--- src/rtl/pc_pkg.sv ---
`default_nettype none
// +----------------------------------------------------------------------+
// | Module  : pc_pkg                                                     |
// | Purpose : Shared command encoding and address arithmetic for the     |
// |           program-counter sequencer.                                 |
// | Revision: 1.0 - initial release                                      |
// +----------------------------------------------------------------------+
package pc_pkg;

  // Widest PC supported by the shared adder; callers zero-extend into it
  // and keep only their own low SIZE bits, which gives modulo-2^SIZE math.
  localparam int PC_MAX_W = 32;

  // One winning command per cycle, chosen by the priority encoder.
  typedef enum logic [2:0] {
    CMD_NONE   = 3'd0,
    CMD_STEP   = 3'd1,
    CMD_BRANCH = 3'd2,
    CMD_LOAD   = 3'd3,
    CMD_CALL   = 3'd4,
    CMD_RET    = 3'd5
  } cmd_e;

  // Modular add; two's-complement offsets fall out naturally once the
  // caller truncates the sum to its PC width.
  function automatic logic [PC_MAX_W-1:0] pc_add(input logic [PC_MAX_W-1:0] base,
                                                 input logic [PC_MAX_W-1:0] offset);
    return base + offset;
  endfunction

endpackage
`default_nettype wire

--- src/rtl/pc_stack.sv ---
`default_nettype none
// +----------------------------------------------------------------------+
// | Module  : pc_stack                                                   |
// | Purpose : Return-address LIFO. Push to full and pop from empty are   |
// |           silently ignored; the parent reports the error.            |
// | Revision: 1.0 - initial release                                      |
// +----------------------------------------------------------------------+
module pc_stack #(
  parameter int WIDTH = 8,
  parameter int DEPTH = 4
) (
  input  logic             clk,
  input  logic             reset,
  input  logic             push,
  input  logic             pop,
  input  logic [WIDTH-1:0] push_data,
  output logic [WIDTH-1:0] top,
  output logic             full,
  output logic             empty
);
  import pc_pkg::*;

  localparam int CW = $clog2(DEPTH + 1);

  logic [CW-1:0]    count_d, count_q;
  logic [WIDTH-1:0] mem_d [DEPTH];
  logic [WIDTH-1:0] mem_q [DEPTH];

  // Flags come straight from the registered occupancy count.
  assign full  = (count_q == CW'(DEPTH));
  assign empty = (count_q == '0);

  // Select the most recently pushed entry as the visible top.
  always_comb begin
    top = '0;
    for (int i = 0; i < DEPTH; i++) begin
      if (count_q == CW'(i + 1)) top = mem_q[i];
    end
  end

  // Next occupancy and storage; push wins over pop if both ever arrive.
  always_comb begin
    count_d = count_q;
    mem_d   = mem_q;
    if (push && !full) begin
      for (int i = 0; i < DEPTH; i++) begin
        if (count_q == CW'(i)) mem_d[i] = push_data;
      end
      count_d = count_q + CW'(1);
    end else if (pop && !empty) begin
      count_d = count_q - CW'(1);
    end
  end

  // Occupancy register, cleared asynchronously.
  always_ff @(posedge clk or posedge reset) begin
    if (reset) count_q <= '0;
    else       count_q <= count_d;
  end

  // Storage needs no reset: entries above the count are never read.
  always_ff @(posedge clk) begin
    mem_q <= mem_d;
  end

endmodule
`default_nettype wire

--- src/rtl/pc_seq.sv ---
`default_nettype none
// +----------------------------------------------------------------------+
// | Module  : pc_seq                                                     |
// | Purpose : Program-counter sequencer with step, absolute load,        |
// |           relative branch and call/return stack. Registered outputs. |
// | Revision: 1.0 - initial release                                      |
// +----------------------------------------------------------------------+
module pc_seq #(
  parameter int SIZE        = 8,
  parameter int STACK_DEPTH = 4,
  parameter int EDGE_MODE   = 1
) (
  input  logic            clk,
  input  logic            reset,
  input  logic            incr,
  input  logic            load,
  input  logic [SIZE-1:0] load_addr,
  input  logic            branch,
  input  logic [SIZE-1:0] offset,
  input  logic            call,
  input  logic            ret,
  output logic [SIZE-1:0] out,
  output logic            stack_empty,
  output logic            stack_full,
  output logic            err
);
  import pc_pkg::*;

  cmd_e                cmd;
  logic                step_req;
  logic [SIZE-1:0]     out_d, out_q;
  logic                err_d, err_q;
  logic                incr_hist_d, incr_hist_q;
  logic                push, pop;
  logic [SIZE-1:0]     push_data;
  logic [SIZE-1:0]     stk_top;
  logic                stk_full, stk_empty;
  logic [PC_MAX_W-1:0] inc_sum, br_sum;
  logic                unused_sum_hi;

  pc_stack #(
    .WIDTH (SIZE),
    .DEPTH (STACK_DEPTH)
  ) u_stack (
    .clk       (clk),
    .reset     (reset),
    .push      (push),
    .pop       (pop),
    .push_data (push_data),
    .top       (stk_top),
    .full      (stk_full),
    .empty     (stk_empty)
  );

  // Wide sums; only the low SIZE bits matter, which gives the wrap-around.
  always_comb begin
    inc_sum       = pc_add(PC_MAX_W'(out_q), PC_MAX_W'(1));
    br_sum        = pc_add(PC_MAX_W'(out_q), PC_MAX_W'(offset));
    unused_sum_hi = ^{inc_sum, br_sum};
  end

  // Priority encoder: ret > call > load > branch > step.
  always_comb begin
    step_req = incr & ((EDGE_MODE == 0) | ~incr_hist_q);
    cmd      = CMD_NONE;
    if (ret)           cmd = CMD_RET;
    else if (call)     cmd = CMD_CALL;
    else if (load)     cmd = CMD_LOAD;
    else if (branch)   cmd = CMD_BRANCH;
    else if (step_req) cmd = CMD_STEP;
  end

  // Execute the winning command; incr history always tracks incr so a
  // masked edge is consumed rather than deferred.
  always_comb begin
    out_d       = out_q;
    err_d       = err_q;
    incr_hist_d = incr;
    push        = 1'b0;
    pop         = 1'b0;
    push_data   = inc_sum[SIZE-1:0];
    case (cmd)
      CMD_RET: begin
        if (!stk_empty) begin
          out_d = stk_top;
          pop   = 1'b1;
        end else begin
          err_d = 1'b1;
        end
      end
      CMD_CALL: begin
        if (!stk_full) begin
          push  = 1'b1;
          out_d = load_addr;
        end else begin
          err_d = 1'b1;
        end
      end
      CMD_LOAD:   out_d = load_addr;
      CMD_BRANCH: out_d = br_sum[SIZE-1:0];
      CMD_STEP:   out_d = inc_sum[SIZE-1:0];
      default:    ;
    endcase
  end

  // PC, sticky error and incr history registers.
  always_ff @(posedge clk or posedge reset) begin
    if (reset) begin
      out_q       <= '0;
      err_q       <= 1'b0;
      incr_hist_q <= 1'b0;
    end else begin
      out_q       <= out_d;
      err_q       <= err_d;
      incr_hist_q <= incr_hist_d;
    end
  end

  assign out         = out_q;
  assign err         = err_q;
  assign stack_empty = stk_empty;
  assign stack_full  = stk_full;

endmodule
`default_nettype wire

--- config.mk ---
export PLATFORM = ihp-sg13g2
export DESIGN_NAME = pc_seq
export DESIGN_NICKNAME = d
export VERILOG_FILES = /design/src/rtl/pc_pkg.sv /design/src/rtl/pc_stack.sv /design/src/rtl/pc_seq.sv
export SDC_FILE = /design/constraint.sdc
export NUM_CORES = 1
export LEC_CHECK = 0
export ABC_CLOCK_PERIOD_IN_PS = 1500
export BUFFER_PORTS_ARGS = -buffer_cell sg13g2_buf_4
export CAP_MARGIN = 20
export CORE_ASPECT_RATIO = 0.9
export CORE_MARGIN = 25
export CORE_UTILIZATION = 30
export CTS_CLUSTER_DIAMETER = 50
export CTS_CLUSTER_SIZE = 5
export DETAILED_ROUTE_END_ITERATION = 6
export PLACE_DENSITY_LB_ADDON = 0.1
export RECOVER_POWER = 100
export SLEW_MARGIN = 20
export SYNTH_ARGS = -nofsm -noshare
export SYNTH_HDL_FRONTEND = slang
export SYNTH_SLANG_ARGS = --single-unit
export TNS_END_PERCENT = 10
--- constraint.sdc ---
create_clock -name clk -period 1.5 [get_ports clk]
set_input_delay 0.15 -clock clk [delete_from_list [all_inputs] [get_ports clk]]
set_output_delay 0.15 -clock clk [all_outputs]
set_load 0.005 [all_outputs]
==> results of run 1 <==
==> worst max-delay path, delay by kind of cell <==
family | cells | cell delay (ps)
simple gates | 5 | 600
buf+inv | 2 | 440
compound gates | 2 | 280
==> metrics by stage <==
| stage | utilization, % | std cells | instance area (sq um) | hold WS, ps | worst slack (ps) |
|---|---|---|---|---|---|
| after global placement | 36.4 | 397 | 5670 | 247 | 159 |
| after CTS | 37.4 | 410 | 5830 | 104 | 82.2 |
| final | 37.3 | 411 | 5820 | 113 | 131 |
| after floorplan | - | 342 | 5040 | 182 | 199 |
| after global routing | 37.3 | 411 | 5820 | 93.0 | 12.9 |
| after detailed placement | 36.4 | 397 | 5670 | 249 | 126 |
==> per-layer routing <==
layer / vias up / GRT usage, % / routed length (um)
Metal5: - / 0 / 0
Metal4: 0 / 0 / 64
Metal3: 10 / 8.92 / 5220
Metal2: 1057 / 10.6 / 5270
Metal1: 1288 / - / -
==> registers in the layout (all words and copies together) (netlist names) <==
signal and flops:
incr_hist_q 1, out 8, u_stack.count_q 3, u_stack.mem_q 32
err 1
==> layout make-up <==
cell class | count | area [sq um]
clock inverters | 3 | 16.3
fillers | 1031 | 9760
inverters | 15 | 81.6
multi-input cells | 235 | 2370
flip-flops and latches | 45 | 2210
tie cells | 32 | 232
repair buffers | 72 | 784
clock buffers | 9 | 131
==> logic make-up after synthesis <==
logic type | after synthesis | synth area share [%]
xor+xnor | 16 | 4.83
flops | 45 | 45.8
mux | 12 | 4.52
other cells | 1 | 0.151
simple gates | 111 | 20.0
buf+inv | 30 | 4.86
compound gates | 96 | 19.8
==> power by group <==
| group | internal, mW | total [mW] | switching, mW |
|---|---|---|---|
| sequential | 2.38 | 2.62 | 0.244 |
| combinational | 0.811 | 1.76 | 0.948 |
| clock | 0.227 | 0.515 | 0.288 |
==> repair_timing <==
action | CTS | global route
endpoints found under the setup margin | 0 | 4
endpoints found under the hold margin | 1 | 0
setup buffers | 0 | 1
hold buffers | 1 | 0
resized for setup | 0 | 3
==> synthesized netlist by cell type <==
library cell  instances
a21o_1                5
a21o_2                1
a21oi_1              43
a21oi_2               1
a221oi_1              5
a22oi_1              15
and2_1                5
and3_1                1
and3_2                2
buf_1                11
buf_16                1
buf_2                 3
dfrbpq_1             45
inv_1                15
mux2_1               12
nand2_1              23
nand2b_1              5
nand3_1               7
nand3b_1              1
nand4_1               2
nor2_1               40
nor2_2                1
nor2b_1               5
nor3_1                6
nor3_2                4
nor4_1                2
o21ai_1              26
or2_1                 3
or3_1                 2
or4_1                 2
tiehi                 1
xnor2_1              12
xor2_1                4
==> path summary, 6_finish.rpt <==
| kind | to | slack, ps | cells after the start |
|---|---|---|---|
| setup / recovery | out[7] | 130 | 9 |
| hold / removal | u_stack.count_q[0] | 110 | 3 |
| setup reg to reg | out[6] | 190 | 7 |
| hold reg to reg | err | 290 | 1 |
| max in group asynchronous | out[7] | 770 | 3 |
| min in group asynchronous | u_stack.count_q[0] | 390 | 2 |
==> impl_results.md, run 1 <==
- Pin count of the biggest net entering global routing: 9
- Most frequent cells in the layout: 44 x dfrbpq_1, 43 x a21oi_1, 39 x nor2_1
- Slew Limit Fails: 0
- Avg Inst Size Synth: 15.5 sq um
- Clk sinks: 45
- Sum Neg Setup Slack: 0 ps
- Post-Syn Instances: 311
- Hold_sp: call
- # IOs: 34
- Req. time, crit path: 1610 ps
- Initial antenna violation count: 0
- CP Launch Type: primary input
- Post-DP HPWL: 8.59 mm
- FF-to-FF Start: out[0]
- CTS tree: built
- CTS Buffer Depth: 2
- Final min period: 1370 ps
- Slew Limit Headroom: 84.4%
- Worst Hold Class: primary input to register
- Drt pass-1 iters: 4
- Share of post-route cells with drive strength above 1: 11.2%
- Final period utilization: 91.3%
- Commonest non-fill, non-tap cell in the layout: dfrbpq_1
- Area contributors post-synth: dfrbpq_1 46%, a21oi_1 8.1%, nor2_1 6.0%
- Number of global-route vias before repair: 2546
- Post-route DRC: 0
- Antenna diode count: 0
- Root buf cell: buf_4
- VDD IR max: 5840 uV
- Kind of critical path: primary input to register
- First-pass GRT wire length: 17.0 mm
- Final setup fails: 0
- Sequential fraction of the synthesis area: 45.8%
- Tap Cells: 0
- First DRT Iteration DRCs: 68
- Measured slew at the worst slew-check pin: 391 ps
- DRT antenna net count: 0
- Chip height: 170 um
- CP Max Fanout: 5
- Leakage Power: 629 nW
- Die area: 31200 sq um
- Worst-path clk slew: 50 ps
- # nets final: 433
- Status: finished, final reports clean
- Cell variety after synth: 33
- Pins over their fanout limit: 0
- RSZ-0062 raised after global routing: no
- Drt wl/cell: 25.7 um
- Critical Path Slowest Stage Cell: dlygate4sd3_1
- Number of max-cap violations: 0
- Via density: 5.73
- H-tree level count: 3
- Pwr/cell area: 841 nW/um^2
- Initial Utilization: 30.9%
- CP startpoint: incr
- Total congestion overflow: 0
- Crit path cell chain: dlygate4sd3_1, buf_4, nor2b_1, or4_1, a21oi_1, nor2_2, nand2b_1, a221oi_1, nand3_1
- Post-synthesis register bit count: 45
- Leading area contributor after synthesis: dfrbpq_1
- Synth Warn #: 1
- GPL Wtd Cong: 0.497
- CP endpoint kind: register
- Cell Area, Synth: 4810 sq um
- CORE AREA: 15600 sq um
- Routed via count: 2355
- # rows: 31
- Worst Path Arrival: 1480 ps
- Area Growth Syn to Fin: 20.9%
- Overall power: 4.90 mW
- Chip Width: 184 um
- Final Skew: 6.56 ps
- Final hold vios: 0
- Maximum clock rate: 730 MHz
- Worst skew pair latency: 230 ps
- CTS buffer count: 9
- GRT Util Overall: 4.84%
- Final WL: 10.6 mm
- Critical path's largest stage delay: 350 ps
- Yosys top cell area share: 45.8%
- Port buffer count: 33
(Power assumes the default switching activity.)
==> run 2, diff against run 1 <==
PLACE_DENSITY_LB_ADDON = 0.25   (was 0.1)
SYNTH_HIERARCHICAL = 1   (was unset)
==> run 2 against run 1 <==
  * Sequential share of layout area fell by 1.3 points
  * Register-to-register slack got worse by 90 ps
  * Combinational power fell by 14%
  * Flip-flop and latch count did not move
  * Largest power group unchanged
  * Synthesized cell count fell by 2.9%
  * First-iteration DRC count rose by 19%
  * Clock power fell by 2%
  * Final cell count fell by 4.1%
  * Clock skew fell by 0.54 ps
  * Critical path type is now register to register
==> impl_results.md, run 2 <==
- Cell Area, Synth: 5110 sq um (was 4810 sq um)
- Area after DPL: 5840 sq um (was 5670 sq um)
- Chip Width: 188 um (was 184 um)
- Slew Limit Headroom: 82.2% (was 84.4%)
- Post-route DRC: 0 (unchanged)
- Initial Utilization: 30.9% (about the same)
- CP Max Fanout: 8 (was 5)
- Largest family of logic cells by synthesized area: simple AND/OR/NAND/NOR gates (unchanged)
- # IOs: 34 (unchanged)
- Post-synthesis register bit count: 45 (unchanged)
- CORE AREA: 16500 sq um (was 15600 sq um)
- Area Growth Syn to Fin: 17.7% (was 20.9%)
- # rows: 32 (was 31)
- Worst Hold Class: primary input to register (unchanged)
- Clk sinks: 45 (unchanged)
- Final hold vios: 0 (unchanged)
- Maximum clock rate: 715 MHz (was 730 MHz)
- Port buffer count: 33 (unchanged)
- GRT Util Overall: 4.36% (was 4.84%)
- CP startpoint: out[1] (was incr)
- Worst Path Arrival: 1510 ps (was 1480 ps)
- Placed Cells: 381 (was 397)
- WL Metal2: 5.07 mm (was 5.27 mm)
- Avg Inst Size Synth: 16.9 sq um (was 15.5 sq um)
- Worst reg-to-reg setup slack: 100 ps (was 190 ps)
- Worst-path clk slew: 50 ps (about the same)
- Pins over their fanout limit: 0 (unchanged)
- Most used DFF post-synth: dfrbpq_1 (unchanged)
- Leakage Power: 682 nW (was 629 nW)
- Antenna diode count: 0 (unchanged)
- Root buf cell: buf_4 (unchanged)
- Metal3 WL: 5.30 mm (was 5.22 mm)
- Final Skew: 6.01 ps (was 6.56 ps)
- Drt wl/cell: 26.7 um (was 25.7 um)
- Sum Neg Setup Slack: 0 ps (unchanged)
- Post-Syn Instances: 302 (was 311)
- Share of post-route cells with drive strength above 1: 14.7% (was 11.2%)
- Final period utilization: 93.3% (was 91.3%)
- Final WL: 10.5 mm (was 10.6 mm)
- Via density: 5.89 (was 5.73)
- Number of global-route vias before repair: 2445 (was 2546)
- VDD IR max: 9590 uV (was 5840 uV)
- FF-to-FF Start: out[1] (was out[0])
- Post-DP HPWL: 8.32 mm (was 8.59 mm)
- Setup slack at placement: 106 ps (was 126 ps)
- Finished Layout Cells: 394 (was 411)
- Tap Cells: 0 (unchanged)
- CTS buffer count: 9 (unchanged)
- Pwr/cell area: 747 nW/um^2 (was 841 nW/um^2)
- Post-synth top cells: 45 x dfrbpq_1, 42 x mux2_1, 30 x o21ai_1 (was 45 x dfrbpq_1, 43 x a21oi_1, 40 x nor2_1)
- Drt pass-1 iters: 6 (was 4)
- Compound-Gate Fraction of Synth Area: 14.4% (was 19.8%)
- Final instance area: 6020 sq um (was 5820 sq um)
- Total congestion overflow: 0 (unchanged)
- Worst skew pair latency: 230 ps (about the same)
- Kind of critical path: register to register (was primary input to register)
- # nets final: 416 (was 433)
- Measured slew at the worst slew-check pin: 447 ps (was 391 ps)
- Mux cell area share after synthesis: 14.9% (was 4.52%)
- Yosys top cell area share: 43.1% (was 45.8%)
- Post-route setup slack: 101 ps (was 131 ps)
- DRT antenna net count: 0 (unchanged)
- XOR/XNOR Fraction of Synth Area: 3.69% (was 4.83%)
- Slew Limit Fails: 0 (unchanged)
- Max reg flops: 32 (unchanged)
- Leading area contributor after synthesis: dfrbpq_1 (unchanged)
- Sequential fraction of the synthesis area: 43.1% (was 45.8%)
- Area contributors post-synth: dfrbpq_1 43%, mux2_1 15%, o21ai_1 5.3% (was dfrbpq_1 46%, a21oi_1 8.1%, nor2_1 6.0%)
- Chip height: 174 um (was 170 um)
- CTS tree: built (unchanged)
- Die area: 32600 sq um (was 31200 sq um)
- Top reg by flops: u_stack/mem_q (was u_stack.mem_q)
- First DRT Iteration DRCs: 81 (was 68)
- CTS Buffer Depth: 2 (unchanged)
- Req. time, crit path: 1610 ps (about the same)
- H-tree level count: 3 (unchanged)
- Metal4 routed WL: 151 um (was 64 um)
- R2R depth: 8 (was 7)
- Final setup fails: 0 (unchanged)
- Cell variety after synth: 38 (was 33)
- CP Launch Type: register (was primary input)
- Commonest non-fill, non-tap cell in the layout: dfrbpq_1 (unchanged)
- Synth Warn #: 4 (was 1)
- Pin count of the biggest net entering global routing: 9 (unchanged)
- Number of max-cap violations: 0 (unchanged)
- Termination of the worst setup path: out[7] (unchanged)
- First-pass GRT wire length: 16.3 mm (was 17.0 mm)
- Routed via count: 2321 (was 2355)
- Most common cell in the synthesized netlist: dfrbpq_1 (unchanged)
- Reg2reg end: out[7] (was out[6])
- RSZ-0062 raised after global routing: yes (was no)
- Initial antenna violation count: 0 (unchanged)
- Final min period: 1400 ps (was 1370 ps)
- Most frequent cells in the layout: 45 x dfrbpq_1, 42 x mux2_1, 37 x buf_4 (was 44 x dfrbpq_1, 43 x a21oi_1, 39 x nor2_1)
- CP endpoint kind: register (unchanged)
- Post-CTS Setup Bufs: 0 (unchanged)
- GPL Wtd Cong: 0.463 (was 0.497)
- Simple-Gate Fraction of Synth Area: 18.2% (was 20.0%)
- Status: finished, final reports clean (unchanged)
==> run 2: changes by cell type after synthesis, sizes merged, moves of 3 or more <==
cell	delta
xor2	+3
mux2	+30
and4	+3
o21ai	+4
nand2	+4
a21oi	-28
xnor2	-6
nor2	-26
a22oi	+4
==> run 2: where the power goes <==
group	total [mW]	switching (mW)	internal (mW)
registers	2.48	0.210	2.27
logic	1.51	0.763	0.751
clock network	0.503	0.275	0.227
==> run 2: kinds of logic after synthesis <==
| kind of cell | after synthesis |
|---|---|
| flops | 45 |
| buf+inv | 30 |
| xor+xnor | 13 |
| compound gates | 73 |
| simple gates | 98 |
| other cells | 1 |
| mux | 42 |
==> run 2: critical path, stage by stage, from the launching register on <==
cell	delay, ps
dfrbpq_1	260
buf_2	140
and4_2	240
nand4_1	160
xnor2_1	200
nand2_1	70
a21oi_1	70
a21oi_1	80
nand3b_1	80
==> run 2: area by class of cell <==
class	count	area, sq um
inverters	17	92.5
tie cells	32	232
fillers	1084	10500
multi-input cells	226	2640
clock inverters	3	16.3
repair buffers	62	706
clock buffers	9	131
flip-flops and latches	45	2200
==> run 2: through the flow <==
step | util [%] | total power, mW | hold slack (ps)
2_1_floorplan | - | 3.55 | 182
3_3_place_gp | 35.3 | 4.01 | 250
3_5_place_dp | 35.3 | 4.01 | 254
4_1_cts | 36.2 | 4.53 | 2.89
5_1_grt | 36.4 | 4.76 | 159
6_report | 36.4 | 4.50 | 180
==> run 2: how the worst min path moves through the flow <==
stage                       from          end  slack [ps]  cells past startpoint
CTS                         incr  incr_hist_q           3                      1
floorplan                   incr  incr_hist_q         180                      0
detailed placement          incr  incr_hist_q         250                      1
global placement            incr  incr_hist_q         250                      1
finish              load_addr[4]       out[4]         180                      3
global route        load_addr[4]       out[4]         160                      3
==> run 2: repair_timing <==
action	4_1_cts	5_1_grt
resized for setup	0	3
endpoints found under the hold margin	0	1
setup endpoints to repair	0	6
hold buffers	0	1
==> run 2: per-layer routing <==
metal,global-route usage [%],up-vias,part of all wire (%)
Metal5,0,-,0
Metal4,0,0,1.4
Metal3,8.30,32,50
Metal2,9.18,1029,48
Metal1,-,1260,-
==> run 3, diff against run 2 <==
ABC_CLOCK_PERIOD_IN_PS = 1800   (was 1500)
CTS_CLUSTER_SIZE = 7   (was 5)
SKIP_LAST_GASP = 1   (was unset)
clock period = 1.8 ns   (was 1.5 ns; I/O delays follow)
==> run 3 against run 2 <==
  * Core utilization fell by 0.60 points
  * Combinational power is 21% lower
  * Count of clock-buffer cells in the layout stayed put
  * Global-route usage down 0.11 points
  * Clock skew fell by 1.7 ps
  * Critical endpoint is now out[4]
==> impl_results.md, run 3 (same netlist as run 2, synthesis figures left out) <==
- Status: finished, final reports clean (unchanged)
- Pwr/cell area: 622 nW/um^2 (was 747 nW/um^2)
- Worst Hold Class: primary input to register (unchanged)
- Total congestion overflow: 0 (unchanged)
- Final setup fails: 0 (unchanged)
- Top reg by flops: u_stack/mem_q (unchanged)
- Final WL: 10.1 mm (was 10.5 mm)
- Final period utilization: 83.5% (was 93.3%)
- Tap Cells: 0 (unchanged)
- CORE AREA: 16500 sq um (unchanged)
- CP endpoint kind: register (unchanged)
- DRT antenna net count: 0 (unchanged)
- Post-CTS Setup Bufs: 0 (unchanged)
- Drt pass-1 iters: 6 (unchanged)
- Final Util: 35.8% (was 36.4%)
- Chip height: 174 um (unchanged)
- Kind of critical path: register to register (unchanged)
- # IOs: 34 (unchanged)
- Share of post-route cells with drive strength above 1: 10.1% (was 14.7%)
- Post-DP HPWL: 8.20 mm (was 8.32 mm)
- Max reg flops: 32 (unchanged)
- Area Growth Syn to Fin: 15.8% (was 17.7%)
- Number of global-route vias before repair: 2501 (was 2445)
- Setup slack at placement: 355 ps (was 106 ps)
- Post-route DRC: 0 (unchanged)
- # nets final: 410 (was 416)
- Final Skew: 4.27 ps (was 6.01 ps)
- CP Max Fanout: 8 (unchanged)
- First-pass GRT wire length: 15.9 mm (was 16.3 mm)
- CTS Buffer Depth: 2 (unchanged)
- Slew Limit Fails: 0 (unchanged)
- Pins over their fanout limit: 0 (unchanged)
- Pin count of the biggest net entering global routing: 9 (unchanged)
- Root buf cell: buf_4 (unchanged)
- Hold_buf cts: 0 (unchanged)
- GRT Util Overall: 4.25% (was 4.36%)
- Worst skew pair latency: 230 ps (about the same)
- Number of max-cap violations: 0 (unchanged)
- Drt wl/cell: 26.0 um (was 26.7 um)
- CTS buffer count: 9 (unchanged)
- Port buffer count: 33 (unchanged)
- Final hold vios: 0 (unchanged)
- H-tree level count: 3 (unchanged)
- Req. time, crit path: 1900 ps (was 1610 ps)
- Clk sinks: 45 (unchanged)
- Routed via count: 2316 (was 2321)
- First DRT Iteration DRCs: 48 (was 81)
- Die area: 32600 sq um (unchanged)
- VDD IR max: 5290 uV (was 9590 uV)
- PostCTS Resize Cnt: 0 (unchanged)
- Maximum clock rate: 665 MHz (was 715 MHz)
- # rows: 32 (unchanged)
- CP Launch Type: register (unchanged)
- Initial antenna violation count: 0 (unchanged)
- Placed Cells: 376 (was 381)
- Final min period: 1500 ps (was 1400 ps)
- Leakage Power: 684 nW (was 682 nW)
- CTS tree: built (unchanged)
- Chip Width: 188 um (unchanged)
- Worst-path clk slew: 50 ps (about the same)
- GPL Wtd Cong: 0.469 (was 0.463)
- Commonest non-fill, non-tap cell in the layout: dfrbpq_1 (unchanged)
- RSZ-0062 raised after global routing: no (was yes)
- Sum Neg Setup Slack: 0 ps (unchanged)
- Worst Path Arrival: 1600 ps (was 1510 ps)
- Initial Utilization: 30.9% (unchanged)
- Measured slew at the worst slew-check pin: 395 ps (was 447 ps)
- Antenna diode count: 0 (unchanged)
- Via density: 5.97 (was 5.89)
- Overall power: 3.68 mW (was 4.50 mW)
- Slew Limit Headroom: 84.2% (was 82.2%)
- Finished Layout Cells: 388 (was 394)
- Most frequent cells in the layout: 45 x dfrbpq_1, 42 x mux2_1, 32 x tiehi (was 45 x dfrbpq_1, 42 x mux2_1, 37 x buf_4)
- Post-route setup slack: 297 ps (was 101 ps)
## run 3: worst paths after layout
path | end | from | cells past startpoint | slack, ps
setup / recovery | out[4] | u_stack/count_q[0] | 8 | 300
hold / removal | incr_hist_q | incr | 1 | 190
setup reg to reg | out[4] | u_stack/count_q[0] | 8 | 300
hold reg to reg | err | err | 1 | 310
max in group asynchronous | out[7] | reset | 3 | 1130
min in group asynchronous | u_stack/count_q[2] | reset | 2 | 360
## run 3: cell type report
| type | count | area, sq um |
|---|---|---|
| Timing Repair Buffer | 56 | 646 |
| Sequential cell | 45 | 2200 |
| Multi-Input combinational cell | 226 | 2600 |
| Fill cell | 1097 | 10600 |
| Clock buffer | 9 | 131 |
| Inverter | 17 | 92.5 |
| Clock inverter | 3 | 16.3 |
| Tie cell | 32 | 232 |
## run 3: layer usage
layer   wire (um)  GRT usage (%)  up-vias  share of wire, %
Metal3       5230           8.05       17                52
Metal2       4780           8.99     1052                47
Metal4         67              0        0              0.66
Metal1          -              -     1247                 -
Metal5          0              0        -                 0
## run 3: report_power, final
group	internal, mW	total (mW)	switching, mW
logic	0.591	1.19	0.601
registers	1.89	2.07	0.179
clock network	0.189	0.417	0.227
## run 3: critical path: stages, from the launching register on
cell and delay [ps]:
dfrbpq_1 270, buf_1 160, nor2b_1 350, a22oi_1 150, o21ai_1 130, a22oi_1 100, inv_1 60, a221oi_1 40
o21ai_1 110
## run 3: per-stage QoR
stage / hold slack (ps) / cell area (sq um)
after floorplan: 212 / 5340
after global placement: 279 / 5800
after detailed placement: 280 / 5800
after CTS: 27.2 / 5950
after global routing: 167 / 5920
final: 193 / 5920
